**src/rtl/uart_rx_fifo_ng.sv**
```systemverilog
// uart_rx_fifo_ng: oversampled UART receiver with majority voting feeding a FWFT receive FIFO.
// Ports: PCLK/PRESETn clock and async active-low reset; rx_tick oversample enable; RX serial line;
// rx_enable, frame_length, stop_bit, parity frame configuration; rx_data_out, rx_parity_err,
// rx_frame_err, rx_break FIFO head entry; rx_valid/rx_ready pop handshake; rx_overrun drop pulse;
// rx_fifo_level occupancy; rx_busy receiver active; rx_timeout character timeout.
// Optional feature: define RX_TIMEOUT_EN to build the character timeout, otherwise rx_timeout is 0.
module uart_rx_fifo_ng #(
  parameter int MAX_DATA_WIDTH = 9,
  parameter int OVERSAMPLE = 16,
  parameter int FIFO_DEPTH = 8,
  parameter int SYNC_STAGES = 2
) (
  input  logic PCLK,
  input  logic PRESETn,
  input  logic rx_tick,
  input  logic RX,
  input  logic rx_enable,
  input  logic [3:0] frame_length,
  input  logic stop_bit,
  input  logic [1:0] parity,
  output logic [MAX_DATA_WIDTH-1:0] rx_data_out,
  output logic rx_parity_err,
  output logic rx_frame_err,
  output logic rx_break,
  output logic rx_valid,
  input  logic rx_ready,
  output logic rx_overrun,
  output logic [$clog2(FIFO_DEPTH+1)-1:0] rx_fifo_level,
  output logic rx_busy,
  output logic rx_timeout
);
  localparam int CW = $clog2(OVERSAMPLE);
  localparam int AW = $clog2(FIFO_DEPTH);
  localparam int LW = $clog2(FIFO_DEPTH+1);
  localparam int EW = MAX_DATA_WIDTH + 3;
  localparam logic [CW-1:0] S0 = CW'(OVERSAMPLE/2-1);
  localparam logic [CW-1:0] S1 = CW'(OVERSAMPLE/2);
  localparam logic [CW-1:0] S2 = CW'(OVERSAMPLE/2+1);
  localparam logic [CW-1:0] SL = CW'(OVERSAMPLE-1);
  typedef enum logic [2:0] {IDLE, START, DATA, PARITY, STOP1, STOP2, PUSH, WAIT_HIGH} state_t;
  state_t state;
  logic [SYNC_STAGES-1:0] sync;
  logic rxs, rxs_d, start, s0, s1, maj, mid;
  logic [CW-1:0] cnt;
  logic [3:0] flen_c, flen, bitcnt;
  logic sb, pen, peven, pbit, perr, ferr, brk;
  logic [MAX_DATA_WIDTH-1:0] data;
  assign rxs = sync[SYNC_STAGES-1];
  assign start = rx_enable && state == IDLE && rxs_d && !rxs;
  assign maj = (s0 & s1) | (s0 & rxs) | (s1 & rxs);
  assign mid = rx_tick && cnt == S2;
  assign flen_c = frame_length < 4'd5 ? 4'd5 : frame_length > 4'(MAX_DATA_WIDTH) ? 4'(MAX_DATA_WIDTH) : frame_length;
  assign rx_busy = state != IDLE;
  always_ff @(posedge PCLK or negedge PRESETn)
    if (!PRESETn) begin
      sync <= '1;
      rxs_d <= 1'b1;
    end else begin
      sync <= SYNC_STAGES'({sync, RX});
      rxs_d <= rxs;
    end
  // The tick counter is cleared on the start edge, so its wrap marks every later bit boundary.
  always_ff @(posedge PCLK or negedge PRESETn)
    if (!PRESETn) begin
      state <= IDLE;
      cnt <= '0;
      s0 <= 1'b1;
      s1 <= 1'b1;
      flen <= 4'd8;
      bitcnt <= '0;
      {sb, pen, peven, pbit, perr, ferr, brk} <= '0;
      data <= '0;
    end else if (!rx_enable) begin
      state <= IDLE;
    end else if (start) begin
      state <= START;
      cnt <= '0;
      flen <= flen_c;
      {sb, pen, peven} <= {stop_bit, parity};
      bitcnt <= '0;
      {pbit, perr, ferr, brk} <= '0;
      data <= '0;
    end else begin
      if (rx_tick) begin
        cnt <= cnt == SL ? '0 : cnt + 1'b1;
        if (cnt == S0) s0 <= rxs;
        if (cnt == S1) s1 <= rxs;
      end
      case (state)
        START: if (mid) state <= maj ? IDLE : DATA;
        DATA: if (mid) begin
          data[bitcnt] <= maj;
          bitcnt <= bitcnt + 1'b1;
          if (bitcnt == flen - 1'b1) state <= pen ? PARITY : STOP1;
        end
        PARITY: if (mid) begin
          pbit <= maj;
          perr <= maj != (^data ^ ~peven);
          state <= STOP1;
        end
        STOP1: if (mid) begin
          ferr <= !maj;
          brk <= !maj && data == '0 && !(pen && pbit);
          state <= sb ? STOP2 : PUSH;
        end
        STOP2: if (mid) begin
          if (!maj) ferr <= 1'b1;
          state <= PUSH;
        end
        PUSH: state <= ferr ? WAIT_HIGH : IDLE;
        WAIT_HIGH: if (rxs) state <= IDLE;
        default: ;
      endcase
    end
  logic [EW-1:0] mem [FIFO_DEPTH];
  logic [EW-1:0] entry, head;
  logic [AW-1:0] wptr, rptr, rptr_n;
  logic [LW-1:0] count, count_n;
  logic push, pop, full, wr;
  assign entry = {brk, ferr, perr, data};
  assign push = state == PUSH;
  assign pop = rx_valid && rx_ready;
  assign full = count == LW'(FIFO_DEPTH);
  assign wr = push && (!full || pop);
  assign rptr_n = rptr + AW'(pop);
  assign count_n = count + LW'(wr) - LW'(pop);
  assign {rx_break, rx_frame_err, rx_parity_err, rx_data_out} = head;
  assign rx_fifo_level = count;
  always_ff @(posedge PCLK)
    if (wr) mem[wptr] <= entry;
  // The head register bypasses the array when the entry being written becomes the new head.
  always_ff @(posedge PCLK or negedge PRESETn)
    if (!PRESETn) begin
      wptr <= '0;
      rptr <= '0;
      count <= '0;
      rx_valid <= 1'b0;
      rx_overrun <= 1'b0;
      head <= '0;
    end else begin
      wptr <= wptr + AW'(wr);
      rptr <= rptr_n;
      count <= count_n;
      rx_valid <= count_n != '0;
      rx_overrun <= push && full && !pop;
      head <= count_n == '0 ? '0 : (wr && wptr == rptr_n) ? entry : mem[rptr_n];
    end
`ifdef RX_TIMEOUT_EN
  logic [CW-1:0] to_tick;
  logic [7:0] to_bits, to_lim;
  assign to_lim = 8'(4 * (2 + int'(flen_c) + int'(parity[1]) + int'(stop_bit)));
  always_ff @(posedge PCLK or negedge PRESETn)
    if (!PRESETn) begin
      to_tick <= '0;
      to_bits <= '0;
      rx_timeout <= 1'b0;
    end else if (pop || start || !rx_enable) begin
      to_tick <= '0;
      to_bits <= '0;
      rx_timeout <= 1'b0;
    end else if (rx_tick && count != '0 && state == IDLE && !rx_timeout) begin
      to_tick <= to_tick == SL ? '0 : to_tick + 1'b1;
      if (to_tick == SL) to_bits <= to_bits + 1'b1;
      if (to_tick == SL && to_bits + 1'b1 >= to_lim) rx_timeout <= 1'b1;
    end
`else
  assign rx_timeout = 1'b0;
`endif
endmodule

```
**config.mk**
```make
export PLATFORM = asap7
export DESIGN_NAME = uart_rx_fifo_ng
export DESIGN_NICKNAME = d
export VERILOG_FILES = /design/src/rtl/uart_rx_fifo_ng.sv
export SDC_FILE = /design/constraint.sdc
export NUM_CORES = 1
export LEC_CHECK = 0
export BUFFER_PORTS_ARGS = -buffer_cell BUFx2_ASAP7_75t_R
export CORE_UTILIZATION = 35
export CORNER = WC
export DETAILED_ROUTE_END_ITERATION = 10
export GPL_TIMING_DRIVEN = 0
export PLACE_DENSITY = 0.59
export SLEW_MARGIN = 15
export SYNTH_ARGS = -nofsm -noshare
export SYNTH_HDL_FRONTEND = slang
export SYNTH_SLANG_ARGS = --single-unit
export TNS_END_PERCENT = 10
```
**constraint.sdc**
```tcl
# times in ps, capacitances in fF
create_clock -name PCLK -period 608 [get_ports PCLK]
set_input_delay 30.4 -clock PCLK [delete_from_list [all_inputs] [get_ports PCLK]]
set_output_delay 30.4 -clock PCLK [all_outputs]
set_load 1 [all_outputs]
```
==> impl_results.rst, run 1 <==
.. list-table::
   :header-rows: 1

   * - Metric
     - Value
   * - Max capacitance violation total
     - 0
   * - Number of violations reported at the end of detailed-routing iteration 0
     - 111
   * - Number of storage elements in the synthesis netlist
     - between 150 and 200
   * - Sequential-to-total area share from yosys stat
     - 0.4276
   * - # rows
     - 67
   * - Maximum clock insertion buffer count
     - 2
   * - Synth Flop Type
     - DFFHQNx1
   * - # fillers
     - 1597
   * - Setup slack of the critical path after layout
     - about 17 ps
   * - Global-route wire length before repair
     - about 4 mm
   * - Die outline area
     - between 400 and 500 um^2
   * - Crit Path Max Fanout
     - 10
   * - Pre-CTS WS
     - 10.03 ps
   * - Pre-Repair DR Iteration Count
     - 4
   * - Antenna violation net count after detailed routing
     - 0
   * - Fraction of layout instances using a drive strength above 1
     - 0.3799
   * - Cell chain of the critical path
     - INVx2, AND3x1, BUFx2, NOR2x1, XOR2x2, AND4x1, BUFx2, AO21x1, AND3x2
   * - Vias in the first global route
     - 7334
   * - Worst Tran Pin Value
     - between 100 and 150 ps
   * - ANT cells
     - 0
   * - Boundary Pins
     - 33
   * - Share of synthesized registers carrying an async set or reset
     - 0.3846
   * - Count of unresolved DRC violations after routing
     - 0
   * - Power density over the cells
     - approximately 8700 nW/um^2
   * - Buffer cell driving the clock tree root
     - BUFx4
   * - Count of final setup violators
     - 0
   * - Worst skew pair latency
     - around 130 ps
   * - Max incr delay on CP
     - around 110 ps
   * - Netlist area before placement
     - 118.7 um^2
   * - Setup repair after global routing missed its margin
     - false
   * - Cells taking the most area after synthesis
     - DFFHQNx1, DFFASRHQNx1, OA21x2, AOI211x1, AOI21x1
   * - Crit path required time
     - about 700 ps
   * - Final critical-path share of the clock period
     - 0.9715
   * - Total Negative Setup Slacks
     - 0 ps
   * - Max Clock Freq
     - 1.693 GHz
   * - Class of the most critical hold timing path
     - primary input to register
   * - Height of the chip
     - roughly 20 um
   * - Standard cell core area
     - around 330 um^2
   * - Slowest stage cell, crit path
     - DFFASRHQNx1
   * - Leak Pwr
     - 1600 nW
   * - Total via count in the routed design
     - ~8000
   * - CTS Buf Count
     - 17
   * - CP Buf/Inv Count
     - 3
   * - Post-synth top area share
     - 0.2359
   * - Effective utilization at floorplan
     - 0.3573
   * - Top cell family by delay on the critical path
     - simple AND/OR/NAND/NOR gates
   * - Final routed wire length divided by cell count
     - ~2.3 um
   * - Clock period minus final worst setup slack
     - a little under 600 ps
   * - Worst setup path class
     - register to register
   * - Remaining global-route overflow
     - 0
   * - Total number of nets in the final design
     - around 1000
   * - Dominant cell type by count on the critical path
     - BUFx2
   * - Clock sink total
     - between 150 and 200
   * - CP Launch Type
     - register
   * - Synthesized area per cell
     - 0.1414 um^2
   * - CP endpoint kind
     - register
   * - Final weighted congestion of routability-driven global placement
     - between 0.5 and 0.6
   * - Headroom to the max-slew limit
     - 0.5571
   * - CP arrival
     - slightly below 700 ps
   * - Detailed-route vias per instance
     - approximately 7.1
   * - Synthesized instance count
     - about 840
   * - Maximum level of the CTS H-tree
     - 4
   * - Global-route usage over all layers
     - 0.07835
   * - Worst-path clk slew
     - between 20 and 30 ps
   * - Peak supply drop
     - about 2.8 mV
   * - Number of slew-limit violations in the final report
     - 0
   * - Growth of design area from synthesis to finish
     - 15.73%
   * - Number of warning messages in the yosys log
     - 1
   * - Pin count of the biggest net entering global routing
     - 19
   * - Final HPWL from detailed placement
     - between 1.5 and 2 mm
   * - Port Buffer Count
     - 31
   * - Final WL
     - between 2 and 3 mm
   * - Setup skew after layout
     - approximately 10 ps
   * - Count of unique library cells instantiated by Yosys
     - 38
   * - Area leader, netlist
     - DFFHQNx1
   * - Horiz. Die Dim
     - 20.41 um
   * - Final count of hold timing violations
     - 0
   * - Run status
     - complete, no violations
   * - CTS tree
     - built
[worst min-delay path, cell delays in order]
cell and delay (ps):
BUFx2 23, BUFx2 26, BUFx2 26, AO21x1 29, BUFx2 26
[metal layers]
metal	routed length (um)	part of all wire	vias up	GRT usage
M3	1336	0.51	325	0.1635
M1	-	-	3088	-
M6	0	0	0	0
M7	0	0	-	0
M2	1096	0.42	4553	0.1861
M5	38	0.014	0	0.01363
M4	153	0.058	40	0.01609
[path summary, 6_finish.rpt]
kind,startpoint,endpoint,slack [ps],cells after the start
setup / recovery,rx_valid,head[1],17,9
hold / removal,parity[0],peven,7,5
setup reg to reg,rx_valid,head[1],17,9
hold reg to reg,sync[0],sync[1],67,1
max in group asynchronous,PRESETn,s1,384,9
min in group asynchronous,PRESETn,head[11],14,6
[layout make-up]
cell class / instances / area (um^2) / area share
Buffer: 77 / 5.803 / 0.04226
Clock buffer: 17 / 3.368 / 0.02452
Clock inverter: 15 / 3.528 / 0.02569
Inverter: 49 / 2.172 / 0.01582
Multi-Input combinational cell: 555 / 59.88 / 0.4360
Sequential cell: 156 / 50.74 / 0.3695
Tap cell: 134 / 3.907 / 0.02845
Tie cell: 61 / 2.668 / 0.01943
Timing Repair Buffer: 65 / 5.263 / 0.03833
[through the flow]
| stage | utilization | instances | power [mW] | instance area (um^2) | hold WS, ps |
|---|---|---|---|---|---|
| after global routing | 0.4135 | 1129 | 1.239 | 137.3 | 2.079 |
| after detailed placement | 0.3859 | 1066 | 0.9773 | 128.2 | 32.94 |
| after floorplan | - | 898 | 0.8675 | 121.2 | -12.44 |
| after CTS | 0.4130 | 1127 | 1.198 | 137.2 | 0.7328 |
| final | 0.4135 | 1129 | 1.198 | 137.3 | 7.321 |
| after global placement | 0.3836 | 1063 | 0.9748 | 127.4 | 37.37 |
[kinds of logic (layout without fill, tap and decap cells)]
family                   count (synthesis)  in the layout  share of synthesized area
flip-flops                             156            156                     0.4276
buffers and inverters                  126            223                    0.06721
AO/OA/AOI/OAI                          256            256                     0.2602
other                                    2             61                  0.0007372
XOR/XNOR                                29             29                    0.03932
AND/OR/NAND/NOR                        269            269                     0.2032
adder cells (fa/ha/maj)                  1              1                   0.001720
[registers in the layout, indices dropped and copies added (netlist names), 2 cells and up]
name,count
rptr,3
rx_fifo_level,4
sync,2
flen,4
bitcnt,4
head,12
data,9
wptr,3
mem,96
state,3
cnt,4
[what timing repair did]
action | 4_1_cts | 5_1_grt
hold endpoints to repair | 56 | 1
endpoints found under the setup margin | 0 | 9
hold buffers | 29 | 1
resized for setup | 0 | 1
setup buffers | 0 | 1
[cell usage in the layout (no fill, tap or decap), drive strengths merged, types with 24 or more instances in the layout]
master,count
AND3,48
AOI21,70
AO21,24
AND2,56
DFFASRHQN,60
BUF,159
XNOR2,24
AOI211,48
DFFHQN,96
OA21,87
NAND2,73
INV,56
TIEHI,60
OR3,51
[synth_stat cells, drive strengths merged, types with 24 or more instances]
library cell  number
NAND2             73
DFFHQN            96
AND3              48
OA21              87
DFFASRHQN         60
AOI211            48
AO21              24
OR3               51
INV               49
BUF               77
XNOR2             24
AOI21             70
AND2              56
[power breakdown]
part	switching (mW)	total [mW]	internal (mW)
logic	0.293	0.570	0.276
clock network	0.114	0.221	0.107
registers	0.0525	0.407	0.354
total	0.460	1.20	0.736
Note: power is estimated with default switching activity, not from simulation.
==> run 2: changes to the inputs <==
Settings changed: CORE_ASPECT_RATIO set to 0.75.
==> run 2 against run 1 <==
  * Core utilization shrank 0.68 points
  * Clock power up 5%
  * First-iteration DRC count is 23% higher
  * Final cell count decreased by 2.0%
  * Via count increased by 1.9%
  * Critical path type unchanged
==> impl_results.rst, run 2 (same netlist as run 1, synthesis figures left out) <==
.. list-table::
   :header-rows: 1

   * - Metric
     - Value
   * - Wire length on M2
     - around 1.3 mm
   * - Vias in the first global route
     - about 7000
   * - # rows
     - 58
   * - Worst setup path class
     - register to register
   * - Count of unresolved DRC violations after routing
     - 0
   * - Worst Tran Pin Value
     - 205.0 ps
   * - Max capacitance violation total
     - 0
   * - Total via count in the routed design
     - just over 8000
   * - Boundary Pins
     - 33
   * - Die outline area
     - about 420 um^2
   * - CTS tree
     - built
   * - Standard cell core area
     - between 300 and 400 um^2
   * - Share of the core filled with cells
     - 0.4066
   * - Total Negative Setup Slacks
     - 0 ps
   * - Sequential cell area
     - 50.74 um^2
   * - Global-route wire length before repair
     - ~4.1 mm
   * - Relative contribution of combinational cells to total power
     - 0.472
   * - Power density over the cells
     - 8989 nW/um^2
   * - CP arrival
     - between 600 and 700 ps
   * - Crit Path Max Fanout
     - 10
   * - Most flop-heavy register
     - mem
   * - Effective utilization at floorplan
     - 0.3571
   * - Peak supply drop
     - around 3.5 mV
   * - Growth of design area from synthesis to finish
     - 13.88%
   * - Worst-path clk slew
     - ~26 ps
   * - Clock sink total
     - 156
   * - Port Buffer Count
     - 31
   * - Switching power summed over all nets
     - 0.4488 mW
   * - Worst skew pair latency
     - roughly 130 ps
   * - R2R depth
     - 10
   * - Buffer cell driving the clock tree root
     - BUFx4
   * - Fraction of layout instances using a drive strength above 1
     - 0.3768
   * - Final std cells w/o fill
     - 1106
   * - Setup skew after layout
     - 9.934 ps
   * - M4 wire length
     - 278 um
   * - Routed length on M3
     - around 1.1 mm
   * - Pre-Repair DR Iteration Count
     - 4
   * - Antenna violation net count after detailed routing
     - 0
   * - Pin count of the biggest net entering global routing
     - 31
   * - Internal Pwr Total
     - ~0.76 mW
   * - Multi-input gate area in the final layout
     - around 60 um^2
   * - Maximum level of the CTS H-tree
     - 4
   * - ANT cells
     - 0
   * - Part of the total power dissipated in sequential elements
     - 0.337
   * - Leak Pwr
     - 1602 nW
   * - Maximum clock insertion buffer count
     - 2
   * - Height of the chip
     - between 15 and 20 um
   * - Final count of hold timing violations
     - 0
   * - Detailed-route vias per instance
     - 7.378
   * - Count of final setup violators
     - 0
   * - Final routed wire length divided by cell count
     - 2.484 um
   * - Headroom to the max-slew limit
     - 0.3592
   * - Class of the most critical hold timing path
     - primary input to register
   * - Number of violations reported at the end of detailed-routing iteration 0
     - between 100 and 150
   * - CP Launch Type
     - register
   * - Most common cell after layout, fill and taps aside
     - BUFx2
   * - Max Clock Freq
     - between 1.5 and 2 GHz
   * - Regs by FF count
     - mem (96), head (12), data (9)
   * - Horiz. Die Dim
     - between 20 and 25 um
   * - Final critical-path share of the clock period
     - 0.9778
   * - Crit path required time
     - 700 ps
   * - Max FFs per register
     - 96
   * - Slack of the worst reg-to-reg path
     - ~13 ps
   * - Final HPWL from detailed placement
     - around 2.0 mm
   * - Placed Cells incl. Taps
     - between 1000 and 1500
   * - Sw frac
     - 0.3695
   * - CP endpoint kind
     - register
   * - Final weighted congestion of routability-driven global placement
     - between 0.5 and 0.6
   * - Final WL
     - roughly 2.7 mm
   * - Run status
     - complete, no violations
   * - Clock period minus final worst setup slack
     - 594.5 ps
   * - # fillers
     - 1640
   * - Setup repair after global routing missed its margin
     - false
   * - Global-route usage over all layers
     - 0.08042
   * - Remaining global-route overflow
     - 0
   * - Instance count along the most critical hold path
     - 5
   * - CTS Buf Count
     - 17
   * - Clock network fraction of design power
     - 0.192
   * - Number of slew-limit violations in the final report
     - 0
   * - Most used cells in the layout excluding fill and tap cells
     - BUFx2, DFFHQNx1, OA21x2, NAND2x1, AOI21x1
   * - Total number of nets in the final design
     - roughly 990
## run 2: per-stage QoR
stage | total power, mW | setup slack (ps) | hold WS [ps] | area (um^2)
after floorplan | 0.8675 | 49.23 | -12.44 | 121.2
after global placement | 0.9775 | 20.96 | 37.52 | 126.9
after detailed placement | 0.9811 | 19.36 | 37.59 | 127.2
after CTS | 1.214 | 11.05 | 6.491 | 135.1
after global routing | 1.256 | 1.353 | 4.598 | 135.1
final | 1.215 | 13.49 | 10.04 | 135.1
## run 2: area by class of cell
cell class,instances,share of cell area
clock buffer,22,0.03506
buffer,77,0.04305
inverter,49,0.01608
tie,61,0.01974
sequential,156,0.3754
multi-input combinational,555,0.4431
tap,116,0.02503
timing repair buffer,60,0.03442
clock inverter,10,0.008091
## run 2: worst max-delay path, cell delays in order, from the launching register on
cell,delay (ps)
DFFASRHQNx1,93
BUFx6f,40
OR3x2,70
XNOR2x2,56
NAND2x1,19
FAx1,36
XNOR2x2,65
XNOR2x2,46
OR4x1,45
BUFx6f,42
AND3x2,43
## run 2: per-layer routing
layer | global-route usage | up-vias | share of wire
M1 | - | 3079 | -
M2 | 0.2322 | 4589 | 0.47
M3 | 0.1290 | 458 | 0.41
M4 | 0.02375 | 34 | 0.10
M5 | 0.01418 | 0 | 0.015
M6 | 0 | 0 | 0
M7 | 0 | - | 0
## run 2: final timing paths
| check | start | end |
|---|---|---|
| worst min-delay path | parity[1] | pen |
| worst max register to register | state[1] | head[4] |
| worst max-delay path | state[1] | head[4] |
| worst min register to register | sync[0] | sync[1] |
| max in group asynchronous | PRESETn | rxs_d |
| min in group asynchronous | PRESETn | s0 |
## run 2: power by group through the flow
stage,logic [mW],registers [mW],clock network [mW]
6_report,0.573,0.409,0.233
5_1_grt,0.599,0.414,0.243
4_1_cts,0.570,0.409,0.236
3_5_place_dp,0.565,0.416,0
3_3_place_gp,0.562,0.416,0
2_1_floorplan,0.460,0.408,0
## run 2: repair_timing
action,in CTS,in global routing
gates resized for setup,0,2
endpoints found under the hold margin,74,0
endpoints found under the setup margin,0,9
setup buffers,0,0
hold buffers,28,0
==> run 3: changes to the inputs <==
Settings changed: RECOVER_POWER set to 25.
==> run 3 against run 2 <==
  * Hold slack about the same
  * Combinational power barely moved
  * First-iteration DRC count shrank 0.74%
  * Final cell count unchanged
  * Total power hardly changed
  * Sequential cell count unchanged
  * Fmax about the same
  * Sequential share of layout area is 0.069 points higher
  * Largest cell class unchanged
==> impl_results.rst, run 3 (same netlist as run 1, synthesis figures left out) <==
.. list-table::
   :header-rows: 1

   * - Metric
     - Value
   * - Run status
     - complete, no violations
   * - Dominant cell type by count on the critical path
     - XNOR2x2
   * - Total Negative Setup Slacks
     - 0 ps
   * - Crit path required time
     - around 700 ps
   * - Global-route usage over all layers
     - 0.08042
   * - Total via count in the routed design
     - ~8000
   * - Number of violations reported at the end of detailed-routing iteration 0
     - 135
   * - CTS Buf Count
     - 17
   * - Clock sink total
     - around 160
   * - Peak supply drop
     - about 3.5 mV
   * - Count of final setup violators
     - 0
   * - Effective utilization at floorplan
     - 0.3571
   * - Fraction of layout instances using a drive strength above 1
     - 0.3768
   * - Leak Pwr
     - between 1500 and 2000 nW
   * - Most common cell after layout, fill and taps aside
     - BUFx2
   * - ANT cells
     - 0
   * - Headroom to the max-slew limit
     - 0.2927
   * - Pwr Total
     - approximately 1.2 mW
   * - CP Launch Type
     - register
   * - CP endpoint kind
     - register
   * - Antenna violation net count after detailed routing
     - 0
   * - Count of unresolved DRC violations after routing
     - 0
   * - Setup skew after layout
     - 9.906 ps
   * - Pin count of the biggest net entering global routing
     - 31
   * - Worst Tran Pin Value
     - 226.3 ps
   * - Worst skew pair latency
     - between 100 and 150 ps
   * - Worst-path clk slew
     - 26 ps
   * - Final routed wire length divided by cell count
     - approximately 2.5 um
   * - Final count of hold timing violations
     - 0
   * - Power density over the cells
     - between 9000 and 10000 nW/um^2
   * - Remaining global-route overflow
     - 0
   * - Number of slew-limit violations in the final report
     - 0
   * - Pre-Repair DR Iteration Count
     - 4
   * - Height of the chip
     - around 18 um
   * - Final HPWL from detailed placement
     - 1.998 mm
   * - Regs by FF count
     - mem (96), head (12), data (9)
   * - Vias in the first global route
     - roughly 7000
   * - Buffer cell driving the clock tree root
     - BUFx4
   * - Port Buffer Count
     - 31
   * - Max capacitance violation total
     - 0
   * - Total number of nets in the final design
     - between 900 and 1000
   * - Top cell family by delay on the critical path
     - simple AND/OR/NAND/NOR gates
   * - Class of the most critical hold timing path
     - primary input to register
   * - Max incr delay on CP
     - 93 ps
   * - CP arrival
     - 686 ps
   * - Wire length on M2
     - around 1.3 mm
   * - Max FFs per register
     - 96
   * - M4 wire length
     - between 200 and 300 um
   * - Boundary Pins
     - 33
   * - Max Clock Freq
     - around 1.7 GHz
   * - CP Buf/Inv Count
     - 2
   * - Global-route wire length before repair
     - 4.094 mm
   * - # rows
     - 58
   * - CTS tree
     - built
   * - Crit Path Max Fanout
     - 10
   * - Clock period minus final worst setup slack
     - between 500 and 600 ps
   * - Horiz. Die Dim
     - 23.26 um
   * - Growth of design area from synthesis to finish
     - 13.67%
   * - Final weighted congestion of routability-driven global placement
     - between 0.5 and 0.6
   * - Final WL
     - about 2.7 mm
   * - Slowest stage cell, crit path
     - DFFASRHQNx1
   * - Cell chain of the critical path
     - BUFx6f, OR3x2, XNOR2x2, NAND2x1, FAx1, XNOR2x2, XNOR2x2, OR4x1, BUFx6f, AND3x2
   * - Maximum level of the CTS H-tree
     - 4
   * - Die outline area
     - between 400 and 500 um^2
   * - Maximum clock insertion buffer count
     - 2
   * - Detailed-route vias per instance
     - about 7.3
   * - Routed length on M3
     - 1.125 mm
   * - Setup repair after global routing missed its margin
     - false
   * - Most used cells in the layout excluding fill and tap cells
     - BUFx2, DFFHQNx1, OA21x2, NAND2x1, AOI21x1
   * - Standard cell core area
     - approximately 330 um^2
   * - Most flop-heavy register
     - mem
   * - Final critical-path share of the clock period
     - 0.9781
   * - Worst setup path class
     - register to register
## run 3: changes by cell type in the layout (fill, tap and decap cells not counted)
| cell | change |
|---|---|
| BUFx2 | +1 |
| BUFx16f | -1 |
## run 3: layer usage
| layer | part of all wire | track usage | up-vias |
|---|---|---|---|
| M1 | - | - | 3079 |
| M2 | 0.48 | 0.2322 | 4574 |
| M3 | 0.41 | 0.1290 | 439 |
| M4 | 0.099 | 0.02375 | 37 |
| M5 | 0.015 | 0.01418 | 0 |
| M6 | 0 | 0 | 0 |
| M7 | 0 | 0 | - |
## run 3: power by group
| part | leakage, nW | switching [mW] | internal (mW) |
|---|---|---|---|
| Clock | 114 | 0.0973 | 0.136 |
| Combinational | 1040 | 0.297 | 0.274 |
| Sequential | 447 | 0.0541 | 0.354 |
## run 3: path summary, 6_finish.rpt
| check | slack (ps) | cells after the start | startpoint | to |
|---|---|---|---|---|
| worst min-delay path | 10 | 5 | parity[1] | pen |
| worst max register to register | 13 | 10 | state[1] | head[4] |
| worst min register to register | 62 | 1 | sync[0] | sync[1] |
| worst max-delay path | 13 | 10 | state[1] | head[4] |
| max in group asynchronous | 419 | 6 | PRESETn | sync[0] |
| min in group asynchronous | 38 | 5 | PRESETn | sb |
## run 3: what timing repair did
item,4_1_cts,5_1_grt
setup buffers,0,0
gates resized for setup,0,2
hold buffers,28,0
hold endpoints to repair,74,0
setup endpoints to repair,0,9
## run 3: worst reg2reg max path, delay by kind of cell, from the launching register on
family        cells  stage delay [ps]
simple gates      4              181
xor+xnor          3              168
flops             1               93
fa+ha+maj         1               36
buf+inv           2               82
## run 3: area by class of cell
| class | count | area (um^2) |
|---|---|---|
| plain buffers | 77 | 5.817 |
| clock inverters | 10 | 1.094 |
| multi-input cells | 555 | 59.88 |
| repair buffers | 60 | 4.403 |
| flip-flops and latches | 156 | 50.74 |
| fillers | 1639 | 197.4 |
| tie cells | 61 | 2.668 |
| well taps | 116 | 3.383 |
| clock buffers | 22 | 4.739 |
| inverters | 49 | 2.172 |
## run 3: metrics by stage
step / utilization / area [um^2] / setup slack (ps) / cells / hold slack (ps)
floorplan: - / 121.2 / 49.23 / 898 / -12.44
global placement: 0.3818 / 126.9 / 20.96 / 1045 / 37.52
detailed placement: 0.3829 / 127.2 / 19.36 / 1046 / 37.59
CTS: 0.4066 / 135.1 / 11.05 / 1106 / 6.491
global route: 0.4059 / 134.9 / 1.353 / 1106 / 4.598
finish: 0.4059 / 134.9 / 13.32 / 1106 / 10.00
